==> src/rtl/hazard_pkg.sv <==
// Shared types and constants for the pipeline hazard controller.
// Optional feature macro used by hazard_ctrl: HAZARD_PERF_CNT_EN.
package hazard_pkg;

  typedef enum logic [1:0] {
    RUN  = 2'd0,
    MUL  = 2'd1,
    MEMW = 2'd2
  } hz_state_e;

  // Pipeline register controls, in order of the stages they touch.
  typedef struct packed {
    logic pc_stall;
    logic ifid_stall;
    logic ifid_flush;
    logic idex_stall;
    logic idex_flush;
    logic exmem_bubble;
    logic mem_freeze;
  } hz_ctrl_t;

  localparam hz_ctrl_t NO_STALL   = hz_ctrl_t'(7'b000_0000);
  // Data-memory wait: hold everything, inject nothing.
  localparam hz_ctrl_t MEM_FREEZE = hz_ctrl_t'(7'b110_1001);
  // Multiply occupying EX: hold front end, feed NOPs to MEM.
  localparam hz_ctrl_t MUL_HOLD   = hz_ctrl_t'(7'b110_1010);
  // Taken branch resolved in EX: squash the two younger instructions.
  localparam hz_ctrl_t BR_FLUSH   = hz_ctrl_t'(7'b001_0100);
  // Load-use: hold PC and IF/ID, insert one bubble into ID/EX.
  localparam hz_ctrl_t LU_STALL   = hz_ctrl_t'(7'b110_0100);

  // True when the ID instruction consumes the result of a load sitting in EX.
  function automatic logic load_use_hit(
    input logic [4:0] rs1, input logic rs1_used,
    input logic [4:0] rs2, input logic rs2_used,
    input logic [4:0] ex_rd, input logic ex_load
  );
    return ex_load && (ex_rd != 5'd0) &&
           ((rs1_used && (rs1 == ex_rd)) || (rs2_used && (rs2 == ex_rd)));
  endfunction

endpackage

==> src/rtl/hazard_mul_seq.sv <==
// Multiplier occupancy sequencer: owns the remaining-cycle counter and
// produces the launch pulse, completion strobe and clock enable.
import hazard_pkg::*;

module hazard_mul_seq #(
  parameter int MUL_LAT = 4
) (
  input  logic clk,
  input  logic rst_n,
  input  logic i_launch,    // RUN-state multiply accepted this cycle
  input  logic i_in_mul,    // controller is in MUL
  input  logic i_freeze,    // data-memory wait, everything holds
  output logic o_mul_start,
  output logic o_mul_done,
  output logic o_mul_en,
  output logic o_mul_last   // final occupancy cycle of a multi-cycle multiply
);

  localparam logic       MULTI_CYCLE = (MUL_LAT > 1);
  localparam logic [3:0] LOAD_VAL    = 4'(MUL_LAT - 1);

  logic [3:0] r_mul_cnt;

  // Load on launch, count down while occupied, hold during a memory freeze.
  always_ff @(posedge clk or negedge rst_n) begin
    if (!rst_n) begin
      r_mul_cnt <= 4'd0;
    end else if (!i_freeze) begin
      if (i_launch && MULTI_CYCLE) begin
        r_mul_cnt <= LOAD_VAL;
      end else if (i_in_mul && (r_mul_cnt != 4'd0)) begin
        r_mul_cnt <= r_mul_cnt - 4'd1;
      end
    end
  end

  assign o_mul_last  = i_in_mul && (r_mul_cnt == 4'd1);
  assign o_mul_start = i_launch;
  // A single-cycle multiplier finishes in the cycle it is launched.
  assign o_mul_done  = MULTI_CYCLE ? o_mul_last : i_launch;
  assign o_mul_en    = rst_n && !i_freeze;

endmodule

==> src/rtl/hazard_ctrl.sv <==
// Pipeline hazard controller for the 5-stage RV32 core: stalls, flushes
// and bubbles for load-use, multiply occupancy, data-memory wait and taken
// branches. Define HAZARD_PERF_CNT_EN to add saturating event counters.
import hazard_pkg::*;

module hazard_ctrl #(
  parameter int MUL_LAT = 4,
  parameter int CNT_W   = 32
) (
  input  logic             clk,
  input  logic             rst_n,
  input  logic [4:0]       id_rs1_i,
  input  logic [4:0]       id_rs2_i,
  input  logic             id_rs1_used_i,
  input  logic             id_rs2_used_i,
  input  logic [4:0]       ex_rd_i,
  input  logic             ex_mem_read_i,
  input  logic             ex_mul_i,
  input  logic             ex_branch_taken_i,
  input  logic             mem_access_i,
  input  logic             dmem_ready_i,
  output logic             pc_stall_o,
  output logic             ifid_stall_o,
  output logic             ifid_flush_o,
  output logic             idex_stall_o,
  output logic             idex_flush_o,
  output logic             exmem_bubble_o,
  output logic             mem_freeze_o,
  output logic             mul_start_o,
  output logic             mul_en_o,
`ifdef HAZARD_PERF_CNT_EN
  output logic             mul_done_o,
  output logic [CNT_W-1:0] loaduse_cnt_o,
  output logic [CNT_W-1:0] mul_stall_cnt_o,
  output logic [CNT_W-1:0] mem_stall_cnt_o,
  output logic [CNT_W-1:0] flush_cnt_o
`else
  output logic             mul_done_o
`endif
);

  localparam logic MULTI_CYCLE = (MUL_LAT > 1);

  hz_state_e r_state;
  hz_state_e w_next_state;
  hz_ctrl_t  w_ctrl;
  logic      w_freeze;
  logic      w_load_use;
  logic      w_launch;
  logic      w_mul_start;
  logic      w_mul_done;
  logic      w_mul_en;
  logic      w_mul_last;

  assign w_freeze   = mem_access_i && !dmem_ready_i;
  assign w_load_use = load_use_hit(id_rs1_i, id_rs1_used_i, id_rs2_i, id_rs2_used_i,
                                   ex_rd_i, ex_mem_read_i);
  assign w_launch   = (r_state == RUN) && !w_freeze && ex_mul_i;

  hazard_mul_seq #(.MUL_LAT(MUL_LAT)) u_mul_seq (
    .clk         (clk),
    .rst_n       (rst_n),
    .i_launch    (w_launch),
    .i_in_mul    (r_state == MUL),
    .i_freeze    (w_freeze),
    .o_mul_start (w_mul_start),
    .o_mul_done  (w_mul_done),
    .o_mul_en    (w_mul_en),
    .o_mul_last  (w_mul_last)
  );

  // State register; reset aborts any multiply or memory wait.
  always_ff @(posedge clk or negedge rst_n) begin
    if (!rst_n) r_state <= RUN;
    else        r_state <= w_next_state;
  end

  // Next state and pipeline controls, priority: freeze, multiply, branch, load-use.
  always_comb begin
    w_ctrl       = NO_STALL;
    w_next_state = r_state;
    if (w_freeze) begin
      w_ctrl = MEM_FREEZE;
      if (r_state == RUN) w_next_state = MEMW;
    end else begin
      case (r_state)
        RUN: begin
          if (ex_mul_i && MULTI_CYCLE) begin
            w_ctrl       = MUL_HOLD;
            w_next_state = MUL;
          end else if (ex_branch_taken_i) begin
            w_ctrl = BR_FLUSH;
          end else if (w_load_use) begin
            w_ctrl = LU_STALL;
          end
        end
        MUL: begin
          if (w_mul_last) w_next_state = RUN;
          else            w_ctrl       = MUL_HOLD;
        end
        // Memory has answered; load-use is re-evaluated from RUN next cycle.
        MEMW:    w_next_state = RUN;
        default: w_next_state = RUN;
      endcase
    end
  end

  assign pc_stall_o     = rst_n && w_ctrl.pc_stall;
  assign ifid_stall_o   = rst_n && w_ctrl.ifid_stall;
  assign ifid_flush_o   = rst_n && w_ctrl.ifid_flush;
  assign idex_stall_o   = rst_n && w_ctrl.idex_stall;
  assign idex_flush_o   = rst_n && w_ctrl.idex_flush;
  assign exmem_bubble_o = rst_n && w_ctrl.exmem_bubble;
  assign mem_freeze_o   = rst_n && w_ctrl.mem_freeze;
  assign mul_start_o    = rst_n && w_mul_start;
  assign mul_en_o       = rst_n && w_mul_en;
  assign mul_done_o     = rst_n && w_mul_done;

`ifdef HAZARD_PERF_CNT_EN
  // Event order: [3] load-use, [2] multiply stall, [1] memory stall, [0] branch flush.
  logic [3:0] w_evt;
  assign w_evt = {w_ctrl.pc_stall && w_ctrl.idex_flush,
                  w_ctrl.exmem_bubble,
                  w_ctrl.mem_freeze,
                  w_ctrl.ifid_flush};

  genvar gi;
  generate
    for (gi = 0; gi < 4; gi++) begin : g_perf
      logic [CNT_W-1:0] r_cnt;
      // Saturating event counter; sticks at all-ones.
      always_ff @(posedge clk or negedge rst_n) begin
        if (!rst_n)                         r_cnt <= '0;
        else if (w_evt[gi] && (r_cnt != '1)) r_cnt <= r_cnt + 1'b1;
      end
    end
  endgenerate

  assign loaduse_cnt_o   = g_perf[3].r_cnt;
  assign mul_stall_cnt_o = g_perf[2].r_cnt;
  assign mem_stall_cnt_o = g_perf[1].r_cnt;
  assign flush_cnt_o     = g_perf[0].r_cnt;
`endif

endmodule

==> config.mk <==
export PLATFORM = ihp-sg13g2
export DESIGN_NAME = hazard_ctrl
export DESIGN_NICKNAME = d
export VERILOG_FILES = /design/src/rtl/hazard_pkg.sv /design/src/rtl/hazard_mul_seq.sv /design/src/rtl/hazard_ctrl.sv
export SDC_FILE = /design/constraint.sdc
export NUM_CORES = 1
export LEC_CHECK = 0
export BUFFER_PORTS_ARGS = -buffer_cell sg13g2_buf_2
export CAP_MARGIN = 20
export CORE_AREA = 20 20 83 86
export DETAILED_ROUTE_END_ITERATION = 7
export DIE_AREA = 0 0 103 106
export SLEW_MARGIN = 20
export SYNTH_ARGS = -nofsm -noshare
export SYNTH_HDL_FRONTEND = slang
export SYNTH_SLANG_ARGS = --single-unit
==> constraint.sdc <==
create_clock -name clk -period 1.89 [get_ports clk]
set_input_delay 0.2835 -clock clk [delete_from_list [all_inputs] [get_ports clk]]
set_output_delay 0.2835 -clock clk [all_outputs]
set_load 0.02 [all_outputs]
==> results of run 1 <==
routing by layer:
layer   track usage  routed length [um]  up-vias  part of all wire
Metal1            -                   -      334                 -
Metal4    0.0009195                  43        0             0.016
Metal2      0.09149                1384      255              0.51
Metal3      0.05695                1265       11              0.47
Metal5            0                   0        -                 0
final cells by class:
class,instances,area [um2],area share
sequential,6,293.9,0.2201
timing repair buffer,34,306.6,0.2296
clock buffer,3,27.22,0.02038
inverter,7,38.10,0.02853
multi-input combinational,60,669.5,0.5014
metrics by stage:
step                area, um2  hold slack [ns]
CTS                      1335           0.3130
detailed placement       1308           0.2995
floorplan                1009           0.2655
global placement         1308           0.2778
global route             1335           0.3240
finish                   1335           0.3067
sequential cells by signal (all words and copies together) (netlist names):
signal	count
r_state	2
u_mul_seq.r_mul_cnt	4
path summary, 6_finish.rpt:
path | start | end | slack [ns]
setup reg to reg | r_state[1] | u_mul_seq.r_mul_cnt[2] | 1.01
hold reg to reg | u_mul_seq.r_mul_cnt[3] | u_mul_seq.r_mul_cnt[3] | 0.31
hold / removal | u_mul_seq.r_mul_cnt[3] | u_mul_seq.r_mul_cnt[3] | 0.31
min in group asynchronous | rst_n | u_mul_seq.r_mul_cnt[3] | 0.33
setup / recovery | u_mul_seq.r_mul_cnt[1] | pc_stall_o | 0.53
max in group asynchronous | rst_n | r_state[1] | 1.34
critical path, cell delays in order (launching register included):
cell and delay (ns):
dfrbpq_1 0.22, nor3_2 0.21, a221oi_1 0.13, o21ai_1 0.15, o21ai_1 0.10, buf_2 0.12
power by group:
part | switching (mW) | internal, mW
combinational | 0.108 | 0.0970
clock | 0.0279 | 0.0311
sequential | 0.0360 | 0.217
cell families after synthesis:
logic type | count (synthesis) | synth area share
AND/OR/NAND/NOR | 37 | 0.3759
flip-flops | 6 | 0.2914
multiplexers | 2 | 0.03597
buffers and inverters | 8 | 0.04497
AO/OA/AOI/OAI | 11 | 0.1078
XOR/XNOR | 10 | 0.1439
cells in the final DEF, fill, tap and decap left out, types with 3 or more instances in the layout:
master,instances
xor2_1,8
nand2b_1,4
inv_1,7
and2_1,4
dfrbpq_1,6
o21ai_1,5
nand2_1,4
nor2_1,9
a21oi_1,3
buf_2,36
==> impl_metrics.csv, run 1 <==
group,metric,value,unit
routing,detail-route-antenna-nets,0,
global_route,overflow,0,
critical_path,start_kind,"flop",
logic_synthesis,synth_area_leaders,"dfrbpq_1, xor2_1, nor2_1",
logic_synthesis,yosys.area.top_type_share,0.2914,
placement,gp_congestion,0.5933,
logic_synthesis,ys_seq_area_frac,0.2914,
hold_path,hp-class,"flop to flop",
routing,wl_per_cell,24.49,um
logic_synthesis,yosysWarnings,1,
die,die_x,103,um
sta,fin_crit,1.359,ns
die,coreArea,3774,um2
clocking,ctsHoldBuffers,0,
critical_path,reg2reg_depth,4,
clocking,clk_pin_slew,0.04,ns
die,die_area,10920,um2
clocking,clock_latency,0.14,ns
die,start_util,0.2673,
critical_path,cp-end-kind,"output port",
run,max_cap_violations,0,
power,power_density,387.5,nW/um2
finish,drive_above_1_share,0.3727,
clocking,cts-resized-gates,0,
clocking,cts.htree.levels,1,
routing,dr.pass1.iters,4,
placement,io_buffers,33,
logic_synthesis,synth.avg_cell_area,13.63,um2
critical_path,path_max_fanout,6,
sta,drv_fanout,0,
critical_path,crit_type,"flop to output port",
die,die_y,106,um
global_route,track_usage,0.03603,
logic_synthesis,synthFlopType,"dfrbpq_1",
placement,dp_hpwl,2356,um
logic_synthesis,synth_nets,98,
sta,max_slew_margin,0.9194,
sta,setup_viol,0,
routing,route.vias.total,600,
sta,postLayoutSetupSlackWorst,0.5314,ns
finish,n_antenna_cell,0,
logic_synthesis,syn-instance-count,74,
placement,place_inst,107,
global_route,grt_pass1_vias,637,
logic_synthesis,synth_cell_types,26,
finish,n_fill_cell,264,
die,rows,16,
global_route,grt_max_degree,9,
die,taps,0,
routing,drc,0,
clocking,cts_tree,"done",
logic_synthesis,synth_commonest_cells,"nor2_1, xor2_1, inv_1",
global_route,grt_pass1_wl,4240,um
clocking,cts_buffer_depth,2,
clocking,cts_sinks,6,
sta,drv_slew,0,
logic_synthesis,synth-seq-cells,6,
finish,area_delta_synth_final,32.37,%
sta,fmax,0.7360,GHz
logic_synthesis,yosys.area.top_type,"dfrbpq_1",
logic_synthesis,synth_most_common_cell,"nor2_1",
finish,stdcell_count,110,
clocking,cts_buffers,3,
sta,fin_crit_sh,0.7189,
routing,wirelength,2694,um
clocking,clock_tree.root_cell,"buf_2",
global_route,antenna_found_initial,0,
routing,routed_via_density,5.455,
sta,finClkSkew,0.0005800,ns
clocking,post-cts-setup-buffer-count,0,
power,total_power,517.4,uW
finish,final_core_util,0.3538,
critical_path,cp.arrival,1.08,ns
routing,drt_iter0_drc,38,
logic_synthesis,synth_area,1009,um2
power,ir_drop,1.505,mV
die,pin_count,34,
finish,fin_nets,136,
sta,finalHoldViolCount,0,
critical_path,cp.required,1.61,ns
hold_path,hold_depth,2,
sta,tightest_slew,0.2021,ns
sta,final.setup.tns,0,ns
sta,rsz0062_at_grt,"no",
run_status,status,"finished, final reports clean",
power,p_leak,155.2,nW
placement,place_ws,0.5720,ns
Note: power is estimated with default switching activity, not from simulation.
==> run 2: changes to the inputs <==
ABC_AREA = 1   (was default)
clock period = 1.4 ns   (was 1.89 ns; I/O delays follow)
==> impl_metrics.csv, run 2 <==
group,metric,value,unit
critical_path,path_cells,"nor2_2, nand2_2, nor2_2, inv_2, o21ai_1, or2_1, buf_2",
critical_path,crit_type,"flop to output port",
logic_synthesis,synth_cell_types,22,
sta,fin_crit_sh,0.8814,
power,comb_power_share,0.432,
clocking,post-cts-setup-buffer-count,0,
clocking,clk_pin_slew,0.04,ns
logic_synthesis,synth_nets,121,
power,p_int,494.0,uW
clocking,cts_buffer_depth,2,
logic_synthesis,synth_area,1074,um2
placement,place_area,1366,um2
power,power_density,541.5,nW/um2
sta,drv_fanout,0,
placement,dp_hpwl,2348,um
critical_path,path_max_fanout,4,
run,max_cap_violations,0,
routing,drt_iter0_drc,24,
die,rows,16,
global_route,grt_pass1_wl,4046,um
global_route,overflow,0,
global_route,grt_pass1_vias,654,
critical_path,start_kind,"flop",
finish,regArea,293.9,um2
logic_synthesis,ys_seq_area_frac,0.2736,
clocking,ctsHoldBuffers,0,
logic_synthesis,syn-instance-count,97,
power,p_switching,260.4,uW
routing,route.vias.total,645,
power,swShare,0.3451,
logic_synthesis,synth_xor_area_frac,0.06757,
logic_synthesis,synth.avg_cell_area,11.07,um2
critical_path,timing.critical_path.mode_cell,"nor2_2",
finish,reg.largest.list,"u_mul_seq.r_mul_cnt (4), r_state (2)",
global_route,antenna_found_initial,0,
logic_synthesis,synth-seq-cells,6,
logic_synthesis,synthFlopType,"dfrbpq_1",
global_route,grt_max_degree,9,
finish,area_delta_synth_final,29.73,%
sta,setup_viol,0,
finish,top_register,"u_mul_seq.r_mul_cnt",
placement,io_buffers,33,
sta,finalHoldViolCount,0,
finish,most-common-layout-cells,"buf_2, nand2_1, inv_1, nor2_1",
critical_path,cp.required,1.19,ns
clocking,clock_latency,0.14,ns
finish,n_fill_cell,259,
finish,multi_input_area,667.7,um2
routing,wl_per_cell,20.15,um
die,die_y,106,um
logic_synthesis,yosys.area.top_type_share,0.2736,
sta,finClkSkew,0.001602,ns
finish,mostFrequentLayoutCell,"buf_2",
finish,final_core_util,0.3692,
sta,final.setup.tns,0,ns
critical_path,cp.arrival,1.02,ns
sta,postLayoutSetupSlackWorst,0.1661,ns
routing,routed_via_density,4.886,
logic_synthesis,yosysWarnings,1,
sta,max_slew_margin,0.9485,
clocking,cts_buffers,3,
sta,rsz0062_at_grt,"no",
die,taps,0,
die,die_x,103,um
die,die_area,10920,um2
die,pin_count,34,
routing,drc,0,
die,start_util,0.2846,
clocking,cts_sinks,6,
power,p_leak,153.7,nW
finish,n_antenna_cell,0,
logic_synthesis,synth_compound_area_frac,0.09797,
power,p_seq_frac,0.462,
logic_synthesis,synth_commonest_cells,"nand2_1, inv_1, nor2_1",
die,coreArea,3774,um2
routing,detail-route-antenna-nets,0,
run_status,status,"finished, final reports clean",
sta,drv_slew,0,
critical_path,slowest_stage,"dfrbpq_1",
sta,fin_crit,1.234,ns
sta,fmax,0.8104,GHz
critical_path,cp-end-kind,"output port",
logic_synthesis,synthSimpleGateAreaFrac,0.4561,
placement,gp_congestion,0.5557,
finish,fin_nets,158,
critical_path,reg2reg_depth,11,
hold_path,hold_depth,4,
logic_synthesis,synth_area_leaders,"dfrbpq_1, nand2_1, nor2_1",
power,clock_power_share,0.106,
routing,wirelength,2660,um
placement,place_ws,0.1793,ns
sta,tightest_slew,0.1292,ns
finish,final_cell_area,1393,um2
global_route,track_usage,0.03478,
sta,hold_slack,0.3043,ns
logic_synthesis,synth_most_common_cell,"nand2_1",
logic_synthesis,yosys.area.top_type,"dfrbpq_1",
logic_synthesis,synth_mux_area_frac,0,
clocking,cts-resized-gates,0,
clocking,clock_tree.root_cell,"buf_2",
power,ir_drop,2.613,mV
logic_synthesis,synth_comb_area_leader,"simple AND/OR/NAND/NOR gates",
finish,drive_above_1_share,0.4015,
clocking,cts_tree,"done",
hold_path,hp-class,"primary input to flop",
critical_path,cp_slowest_stage_delay,0.21,ns
routing,dr.pass1.iters,4,
finish,largest_register_ffs,4,
clocking,cts.htree.levels,1,
## run 2: cell count changes after synthesis, sizes merged, moves of 3 or more
| cell | delta |
|---|---|
| a21oi | +3 |
| nand2 | +18 |
| nor2 | +9 |
| inv | +10 |
| xor2 | -6 |
| nor4 | -3 |
| and2 | -4 |
## run 2: cells by family (layout without fill, tap and decap cells)
| group | after synthesis | after routing |
|---|---|---|
| XOR/XNOR | 5 | 5 |
| flip-flops | 6 | 6 |
| AND/OR/NAND/NOR | 57 | 57 |
| AO/OA/AOI/OAI | 11 | 11 |
| buffers and inverters | 18 | 53 |
## run 2: layer usage
metal | up-vias | global-route usage | wire, um
Metal1 | 372 | - | -
Metal2 | 265 | 0.09011 | 1457
Metal3 | 8 | 0.05431 | 1177
Metal4 | 0 | 0 | 24
Metal5 | - | 0 | 0
## run 2: cell type report
type	count	share of cell area
inverter	17	0.07552
multi-input combinational	73	0.4792
clock buffer	3	0.01953
sequential	6	0.2109
timing repair buffer	33	0.2148
## run 2: worst max-delay path: cells and delay by family (launching register included)
family,cells,cell delay [ns]
flip-flops,1,0.21
buffers and inverters,2,0.17
AND/OR/NAND/NOR,4,0.39
AO/OA/AOI/OAI,1,0.11
## run 2: through the flow
step                      power, mW  instances
final                        0.7545        132
after global routing         0.8049        132
after CTS                    0.7614        132
after detailed placement     0.6789        129
after global placement       0.6689        129
after floorplan              0.5758         97
## run 2: power by group through the flow
stage | Combinational (mW) | Sequential (mW) | Clock [mW]
5_1_grt | 0.359 | 0.353 | 0.0927
6_report | 0.326 | 0.349 | 0.0797
3_3_place_gp | 0.320 | 0.349 | 0
2_1_floorplan | 0.233 | 0.343 | 0
4_1_cts | 0.329 | 0.349 | 0.0836
3_5_place_dp | 0.328 | 0.351 | 0
## run 2: final timing paths
kind	start	end	slack [ns]
worst max-delay path	r_state[0]	idex_stall_o	0.17
worst min-delay path	dmem_ready_i	r_state[1]	0.30
worst max register to register	r_state[0]	u_mul_seq.r_mul_cnt[2]	0.46
worst min register to register	u_mul_seq.r_mul_cnt[3]	u_mul_seq.r_mul_cnt[3]	0.32
max in group asynchronous	rst_n	r_state[0]	1.07
min in group asynchronous	rst_n	u_mul_seq.r_mul_cnt[3]	0.31
==> run 3: changes to the inputs <==
CELL_PAD_IN_SITES_DETAIL_PLACEMENT = 0   (was default)
CELL_PAD_IN_SITES_GLOBAL_PLACEMENT = 1   (was default)
PLACE_DENSITY_LB_ADDON = 0.1   (was default)
==> impl_metrics.csv, run 3 (same netlist as run 2, synthesis figures left out) <==
group,metric,value,unit
clocking,clock_tree.root_cell,"buf_2",
critical_path,cp.arrival,1.02,ns
clocking,cts_tree,"done",
critical_path,crit_buf_inv,2,
routing,wl_per_cell,18.75,um
critical_path,worstSetupPathDepth,7,
clocking,cts.htree.levels,1,
routing,drt_iter0_drc,15,
global_route,antenna_found_initial,0,
die,die_area,10920,um2
sta,tightest_slew,0.1485,ns
critical_path,r2r_start,"u_mul_seq.r_mul_cnt[1]",
critical_path,cp_slowest_stage_delay,0.20,ns
routing,dr.pass1.iters,3,
sta,final.setup.tns,0,ns
finish,drive_above_1_share,0.4091,
sta,finalHoldViolCount,0,
global_route,track_usage,0.03333,
sta,fin_crit,1.232,ns
die,start_util,0.2846,
critical_path,path_max_fanout,4,
run_status,status,"finished, final reports clean",
clocking,ctsHoldBuffers,0,
finish,mostFrequentLayoutCell,"buf_2",
die,die_y,106,um
clocking,cts_sinks,6,
critical_path,cp-end-kind,"output port",
finish,n_antenna_cell,0,
critical_path,crit_start,"r_state[0]",
routing,routed_via_density,4.735,
sta,fin_crit_sh,0.8797,
die,taps,0,
sta,finClkSkew,0.003262,ns
clocking,clock_latency,0.14,ns
run,max_cap_violations,0,
finish,top_register,"u_mul_seq.r_mul_cnt",
clocking,clk_pin_slew,0.04,ns
finish,largest_register_ffs,4,
global_route,overflow,0,
global_route,grt_max_degree,9,
critical_path,critPathTopFamily,"simple AND/OR/NAND/NOR gates",
sta,drv_slew,0,
power,power_density,536.1,nW/um2
critical_path,reg2reg_depth,6,
placement,gp_congestion,0.5349,
critical_path,crit_type,"flop to output port",
routing,drc,0,
critical_path,ff2ff_setup_slack,0.45,ns
die,rows,16,
critical_path,crit_end,"idex_stall_o",
global_route,grt_pass1_vias,710,
finish,reg.largest.list,"u_mul_seq.r_mul_cnt (4), r_state (2)",
routing,wirelength,2475,um
clocking,cts_buffers,3,
power,total_power,749.9,uW
sta,rsz0062_at_grt,"no",
critical_path,timing.critical_path.mode_cell,"nor2_2",
global_route,grt_pass1_wl,4032,um
die,die_x,103,um
sta,fmax,0.8120,GHz
finish,most-common-layout-cells,"buf_2, nand2_1, inv_1, nor2_1",
critical_path,start_kind,"flop",
sta,drv_fanout,0,
placement,io_buffers,33,
die,coreArea,3774,um2
sta,max_slew_margin,0.9408,
hold_path,hp-class,"flop to flop",
die,pin_count,34,
critical_path,cp.required,1.19,ns
critical_path,reg2reg_to,"r_state[0]",
finish,fin_nets,158,
power,p_leak,153.0,nW
routing,route.vias.total,625,
clocking,cts_buffer_depth,2,
finish,area_delta_synth_final,30.24,%
placement,dp_hpwl,2209,um
power,ir_drop,3.280,mV
clocking,post-cts-setup-buffer-count,0,
critical_path,slowest_stage,"dfrbpq_1",
routing,detail-route-antenna-nets,0,
critical_path,path_cells,"nor2_2, nand2_2, nor2_2, inv_2, o21ai_1, or2_1, buf_2",
sta,setup_viol,0,
==> run 3: cell types whose count changed in the layout (fill, tap and decap cells not counted) <==
cell | previous run | this run
a21oi_2 | 1 | 2
a21oi_1 | 5 | 4
==> run 3: metal layers <==
| layer | part of all wire | track usage | vias to the layer above | wire [um] |
|---|---|---|---|---|
| Metal5 | 0 | 0 | - | 0 |
| Metal4 | 0 | 0 | 0 | 0 |
| Metal3 | 0.49 | 0.05464 | 0 | 1223 |
| Metal2 | 0.51 | 0.08276 | 256 | 1251 |
| Metal1 | - | - | 369 | - |
==> run 3: tightest hold or removal path, stage by stage, from the launching register on <==
cell	delay, ns
dfrbpq_1	0.17
inv_1	0.06
nor3_1	0.05
==> run 3: report_power, final <==
| group | internal, mW | total, mW | switching [mW] |
|---|---|---|---|
| Sequential | 0.314 | 0.345 | 0.0316 |
| Clock | 0.0419 | 0.0768 | 0.0347 |
| Combinational | 0.140 | 0.328 | 0.188 |
==> run 3: final cells by class <==
class | instances | area [um2]
inverter | 17 | 105.2
clock buffer | 3 | 27.22
sequential | 6 | 293.9
fill | 263 | 2375
multi-input combinational | 73 | 673.1
timing repair buffer | 33 | 299.4
==> run 3: repair_timing <==
action,CTS,global route
setup endpoints to repair,0,2
gates resized for setup,0,1
endpoints found under the hold margin,0,0
==> run 3: worst min path at each step <==
stage                           start                      to  cells past startpoint
2_1_floorplan  u_mul_seq.r_mul_cnt[3]  u_mul_seq.r_mul_cnt[3]                      2
3_3_place_gp   u_mul_seq.r_mul_cnt[3]  u_mul_seq.r_mul_cnt[3]                      2
3_5_place_dp   u_mul_seq.r_mul_cnt[3]  u_mul_seq.r_mul_cnt[3]                      2
4_1_cts                         rst_n  u_mul_seq.r_mul_cnt[3]                      1
5_1_grt                         rst_n  u_mul_seq.r_mul_cnt[3]                      1
6_report       u_mul_seq.r_mul_cnt[3]  u_mul_seq.r_mul_cnt[3]                      2
==> run 3: through the flow <==
stage | utilization | setup WS [ns] | instances | hold slack, ns | cell area, um2
after floorplan | - | 0.2054 | 97 | 0.2839 | 1074
final | 0.3707 | 0.1684 | 132 | 0.3131 | 1399
after CTS | 0.3692 | 0.1455 | 132 | 0.3167 | 1393
after detailed placement | 0.3620 | 0.1511 | 129 | 0.3113 | 1366
after global placement | 0.3620 | 0.1622 | 129 | 0.3078 | 1366
after global routing | 0.3707 | 0.03086 | 132 | 0.3152 | 1399
